===== config.mk =====
export PLATFORM = ihp-sg13g2
export DESIGN_NAME = add_bit
export DESIGN_NICKNAME = d
export VERILOG_FILES = /design/src/rtl/add_bit_full_adder_bit.sv /design/src/rtl/add_bit.sv
export SDC_FILE = /design/constraint.sdc
export NUM_CORES = 1
export LEC_CHECK = 0
export BUFFER_PORTS_ARGS = -buffer_cell sg13g2_buf_4
export CORE_AREA = 20 20 83 86
export DETAILED_ROUTE_END_ITERATION = 7
export DIE_AREA = 0 0 103 106
export PLACE_DENSITY = 0.3
export SLEW_MARGIN = 20
export SYNTH_ARGS = -nofsm -noshare
export SYNTH_HDL_FRONTEND = slang
export SYNTH_SLANG_ARGS = --single-unit

===== constraint.sdc =====
create_clock -name clk -period 1.19 [get_ports clk]
set_clock_uncertainty 0.05 [all_clocks]
set_input_delay 0.0595 -clock clk [delete_from_list [all_inputs] [get_ports clk]]
set_output_delay 0.0595 -clock clk [all_outputs]
set_load 0.005 [all_outputs]

===== src/rtl/add_bit_full_adder_bit.sv =====
`default_nettype none
// ============================================================================
// Module      : full_adder_bit
// Description : Single-bit combinational full adder.
// Revision    : 1.0
// ============================================================================
module full_adder_bit (
    input  logic a,
    input  logic b,
    input  logic cin,
    output logic s,
    output logic cout
);

    assign s    = a ^ b ^ cin;
    assign cout = (a & b) | (a & cin) | (b & cin);

endmodule
`default_nettype wire


===== src/rtl/add_bit.sv =====
`default_nettype none
// ============================================================================
// Module      : add_bit
// Description : Bit-serial LSB-first adder with word-framed carry tracking.
// Revision    : 1.0
// ============================================================================
module add_bit #(
    parameter int WIDTH = 8
) (
    input  logic clk,
    input  logic rst,
    input  logic in_valid,
    input  logic sof,
    input  logic a,
    input  logic b,
    output logic c,
    output logic c_valid,
    output logic carry_out,
    output logic word_done
);

    localparam int                 c_CNT_W = (WIDTH > 1) ? $clog2(WIDTH) : 1;
    localparam logic [c_CNT_W-1:0] c_LAST  = c_CNT_W'(WIDTH - 1);

    logic [c_CNT_W-1:0] r_bit_cnt;
    logic               r_carry_q;
    logic [c_CNT_W-1:0] w_idx;
    logic               w_cin;
    logic               w_cout;
    logic               w_last;

    // A start-of-word bit restarts indexing at zero, abandoning any partial word.
    assign w_idx  = sof ? '0 : r_bit_cnt;
    assign w_cin  = (sof || (r_bit_cnt == '0)) ? 1'b0 : r_carry_q;
    assign w_last = (w_idx == c_LAST);

    full_adder_bit u_fa (
        .a    (a),
        .b    (b),
        .cin  (w_cin),
        .s    (c),
        .cout (w_cout)
    );

    assign c_valid = in_valid;

    always_ff @(posedge clk) begin
        if (rst) begin
            r_bit_cnt <= '0;
            r_carry_q <= 1'b0;
            carry_out <= 1'b0;
            word_done <= 1'b0;
        end else if (in_valid) begin
            if (w_last) begin
                carry_out <= w_cout;
                r_carry_q <= 1'b0;
                r_bit_cnt <= '0;
                word_done <= 1'b1;
            end else begin
                r_carry_q <= w_cout;
                r_bit_cnt <= w_idx + 1'b1;
                word_done <= 1'b0;
            end
        end else begin
            word_done <= 1'b0;
        end
    end

endmodule
`default_nettype wire


Yosys cells after proc, flatten, opt, wreduce, memory -nomap -nowiden
Index checks and enable logic that the tools add are counted.
{"block": "word_totals", "romBits": 0, "output_inout_bits": 4, "inputBits": 6, "mem_bits_rw": 0, "latchBits": 0, "reg_bits": 6, "memories": 0, "word_cells": 23}
{"block": "classes", "add_sub_neg": 1, "multipliers": 0, "reduce_logical": 4, "bitwise_logic": 8, "n_shift": 0, "magnitude_cmp": 0, "n_div": 0, "muxes": 5, "n_eq_ne": 1}
{"operator": "$mux 3", "count": 2}
{"operator": "$add 3x1->3 const B", "count": 1}
{"operator": "$and 1x1->1", "count": 3}
{"operator": "$eq 3x3->1 const B", "count": 1}
{"operator": "$logic_not 3->1", "count": 1}
{"operator": "$mux 1", "count": 3}
{"operator": "$or 1x1->1", "count": 2}
{"operator": "$reduce_and 2->1", "count": 1}
{"operator": "$reduce_or 2->1", "count": 1}
{"operator": "$xor 1x1->1", "count": 2}
{"operator": "$logic_or 1x1->1", "count": 1}
{"operator": "$not 1->1", "count": 1}

Longest topological paths before layout
{"block": "logic_depth", "depth_word": 7, "ltp_mapped": 4, "ltp_nobuf": 4}

Cells and area by module
Synthesis repeated with hierarchy kept, for this count alone.
{"block": "hier_totals", "cells_unflattened": 37, "hier_area_um2": 591.5}
{"mod": "add_bit", "seq_area_each_um2": 293.9, "area_per_inst_um2": 538.9, "n_inst": 1, "cells_each": 32}
{"mod": "full_adder_bit", "seq_area_each_um2": 0.0, "area_per_inst_um2": 52.6, "n_inst": 1, "cells_each": 5}

Worst setup path before layout
Ideal clock, no wire load.
{"block": "synth_path", "path_type": "reg-to-reg", "from": "register r_bit_cnt[0]", "to": "register carry_out", "path_buffers": 0, "period_less_slack_ns": 0.745, "required_ns": 1.019, "stages_incl_launch_ff": 5, "t_arrival_ns": 0.573, "path_slack_ns": 0.445, "setup_time_ns": 0.121, "cell_sequence": "dfrbpq_1 -> nor3_1 -> o21ai_1 -> a21oi_1 -> nor3_2"}
{"block": "synth_between", "elab_chain_len": 6, "elab_cells_between_ends": 10, "classes_between": "eq/ne (1); mux (2); bitwise (4); reduce/logical (3)"}
{"item": "start: declaration", "line_no": "add_bit.sv:25", "text": "logic [c_CNT_W-1:0] r_bit_cnt;"}
{"item": "start signal: assignment", "line_no": "add_bit.sv:61", "text": "r_bit_cnt <= w_idx + 1'b1;"}
{"item": "$logic_not 3->1", "line_no": "add_bit.sv:34", "text": "assign w_cin = (sof || (r_bit_cnt == '0)) ? 1'b0 : r_carry_q;"}
{"item": "$logic_or 1x1->1", "line_no": "add_bit.sv:34"}
{"item": "$mux 1", "line_no": "add_bit.sv:34"}
{"item": "$and 1x1->1", "line_no": "add_bit_full_adder_bit.sv:16", "text": "assign cout = (a & b) | (a & cin) | (b & cin);"}
{"item": "$or 1x1->1 (2 in a row)", "line_no": "add_bit_full_adder_bit.sv:16"}
{"item": "end signal: assignment", "line_no": "add_bit.sv:55", "text": "carry_out <= w_cout;"}
{"item": "end: declaration", "line_no": "add_bit.sv:18", "text": "output logic carry_out,"}
Several ways; a longest one is shown, not always the timed one.
A chain may end at the register's enable or synchronous reset.

Worst setup path after layout
{"block": "layout_path", "from": "register r_bit_cnt[0]", "to": "output c"}
{"block": "layout_between", "elab_chain_len": 4}
{"item": "$logic_not 3->1", "line_no": "add_bit.sv:34"}
{"item": "$logic_or 1x1->1", "line_no": "add_bit.sv:34"}
{"item": "$mux 1", "line_no": "add_bit.sv:34"}
{"item": "$xor 1x1->1", "line_no": "add_bit_full_adder_bit.sv:15", "text": "assign s = a ^ b ^ cin;"}
{"item": "end: declaration", "line_no": "add_bit.sv:16", "text": "output logic c,"}
Every way passes these cells.

==> summary.md <==
| Metric | Value |
|---|---|
| Number of buffers created by CTS | 3 |
| Period Utilization, post-route | 0.7880 |
| Bufs on Longest Clock Path | 2 |
| Maximum operating frequency | 1066 MHz |
| Commonest non-fill, non-tap cell in the layout | buf_4 |
| Number of flip-flops and latches in the synthesized netlist | 6 |
| Final layout net count | 64 |
| Final setup viols | 0 |
| Fin. Hold Viols | 0 |
| Crit Path Max Fanout | 7 |
| HP Class | primary input to register |
| Antenna violations before repair | 0 |
| Transition time at the pin with the least slew margin | 0.2188 ns |
| Routed via count | 273 |
| TritonCTS clock tree | built |
| Number of slew-limit violations in the final report | 0 |
| Largest stage delay on the critical path | 0.23 ns |
| Commonest non-fill, non-tap cells in the layout | 9 x buf_4, 6 x dfrbpq_1, 6 x tiehi |
| Number of rows in the core area | 16 |
| Worst setup path class | register to output port |
| Post-layout instance area | 785.6 um^2 |
| Register-to-register setup slack | 0.35 ns |
| Post-detailed-route wirelength per cell | 19.71 um |
| Post-synthesis cell area | 598.8 um^2 |
| Critical Path, Cell by Cell | nor3_1, nor2_1, xnor2_1, buf_4 |
| Total of hold buffers inserted after clock tree synthesis | 0 |
| Synth cell types | 16 |
| Cell family with the largest share of critical-path delay | simple AND/OR/NAND/NOR gates |
| Die footprint | 10,920 um^2 |
| Clock sinks | 6 |
| Number of iterations in the first detailed-routing pass | 4 |
| Via count of the first global-routing pass | 295 |
| Clk pin slew, worst setup/hold paths | 0.04 ns |
| Half-perimeter wire length after detailed placement | 904.9 um |
| Seq/Total Area, Yosys | 0.4909 |
| Max Cap Viol | 0 |
| Data required time of the critical path | 1.08 ns |
| Global-route total usage across every layer | 0.01667 |
| Gate count after technology mapping | 40 |
| Signed area change from the synthesized netlist to the final layout | 31.21% |
| PwrDens | 538.4 nW/um^2 |
| Buffer type at the clock tree root | buf_2 |
| First-pass GRT wire length | 1778 um |
| Post-cts gate resize count | 0 |
| R2R depth | 4 |
| Pin count of the biggest net entering global routing | 8 |
| Setup total negative slack | 0 ns |
| Violation count after the first detailed-route iteration | 5 |
| Shortest period the worst path allows | 0.9377 ns |
| Share of Yosys cell area claimed by the top area cell type | 0.4909 |
| Crit path buf inv count | 1 |
| Number of I/O pins | 10 |
| Overall power consumption | 0.4230 mW |
| Share of layout cells above drive strength 1 | 0.2500 |
| Reg-to-reg endpoint | carry_out |
| Crit path max-delay cell type | dfrbpq_1 |
| Antenna violation net count after detailed routing | 0 |
| Max-Slew Margin vs Limit | 0.9127 |
| Endpoint, Worst Hold | r_bit_cnt[1] |
| Global placement routability congestion | 0.5021 |
| Number of warnings reported in the yosys synthesis log | 1 |
| Average footprint of a synthesized cell | 14.97 um^2 |
| DRC violation count after routing | 0 |
| Worst hold stages | 2 |
| Static power due to leakage | 186.8 nW |
| Cell types with the largest area share after synthesis | dfrbpq_1 49%, a21oi_1 7.6%, o21ai_1 7.6% |
| Startpoint Class | register |
| Logic depth of the worst path, buffers included | 4 |
| Worst vdd rail ir drop | 0.9490 mV |
| Status | finished clean |
| Arrival time of data at the critical path endpoint | 0.83 ns |
| Number of port buffers | 9 |
| Effective utilization at floorplan | 0.1587 |
| Floorplan die height | 106 um |
| Startpoint of the most critical register-to-register path | r_bit_cnt[0] |
| RSZ-0062 raised after global routing | false |
| Placeable core region | 3774 um^2 |
| Setup bufs post-CTS | 0 |
| GR Overflow Total | 0 |
| DP Area | 758.4 um^2 |
| Source-to-sink clock delay at the later pin of the worst-skew pair | 0.15 ns |
| Die Width | 103 um |
| Total routed wirelength | 1104 um |
| Number of max-fanout violations in the final report | 0 |
| Launch point of the worst hold path | rst |
| Post-synth top area cell | dfrbpq_1 |
| Well Taps | 0 |
| Count of inserted antenna diode cells | 0 |
| H-Tree Level Count | 1 |
| Mean number of vias per cell | 4.875 |
| Nature of the critical path endpoint | output port |
state kept, by name, summed over array words and instances (netlist names):
name and flops:
word_done 1, r_bit_cnt 3, r_carry_q 1, carry_out 1
cell families after synthesis:
| family | count (synthesis) | share of synthesized area |
|---|---|---|
| other cells | 1 | 0.01212 |
| xor+xnor | 2 | 0.04848 |
| simple gates | 17 | 0.2576 |
| flops | 6 | 0.4909 |
| buf+inv | 4 | 0.03939 |
| compound gates | 10 | 0.1515 |
layout make-up:
type,instances,area (um^2)
clock buffer,3,27.22
timing repair buffer,9,130.6
sequential,6,293.9
inverter,3,16.33
multi-input combinational,29,274.0
tie,6,43.55
fill,287,2988
metrics by stage:
step	hold slack [ns]	utilization	cells	setup WS, ns
final	0.008984	0.2082	56	0.2523
after global placement	0.1756	0.2010	53	0.3035
after CTS	0.008865	0.2082	56	0.2323
after global routing	0.004109	0.2082	56	0.1832
after detailed placement	0.1706	0.2010	53	0.3083
after floorplan	0.06222	-	45	0.4454
cell usage after synthesis, drive strengths merged:
library cell  count
or2               1
dfrbpq            6
nor2              4
inv               3
nand2b            1
a21oi             5
xnor2             2
o21ai             5
buf               1
nand2             4
nand4             2
nor2b             3
nor3              2
tiehi             1
how the worst max path moves through the flow:
| stage | startpoint | to | slack, ns |
|---|---|---|---|
| floorplan | r_bit_cnt[0] | carry_out | 0.45 |
| global placement | in_valid | carry_out | 0.30 |
| detailed placement | in_valid | carry_out | 0.31 |
| CTS | r_bit_cnt[0] | c | 0.23 |
| global route | r_bit_cnt[0] | c | 0.18 |
| finish | r_bit_cnt[0] | c | 0.25 |
where the power goes:
part           switching, mW  internal, mW  total [mW]
sequential           0.00413         0.279       0.283
combinational         0.0193        0.0231      0.0424
clock                 0.0479        0.0495      0.0976
total                 0.0713         0.352       0.423
per-layer routing:
metal   wire length, um  vias up  GRT usage
Metal4                3        0          0
Metal3              527        2    0.03094
Metal5                0        -          0
Metal2              573      107    0.03632
Metal1                -      164          -
(Power assumes the default switching activity.)
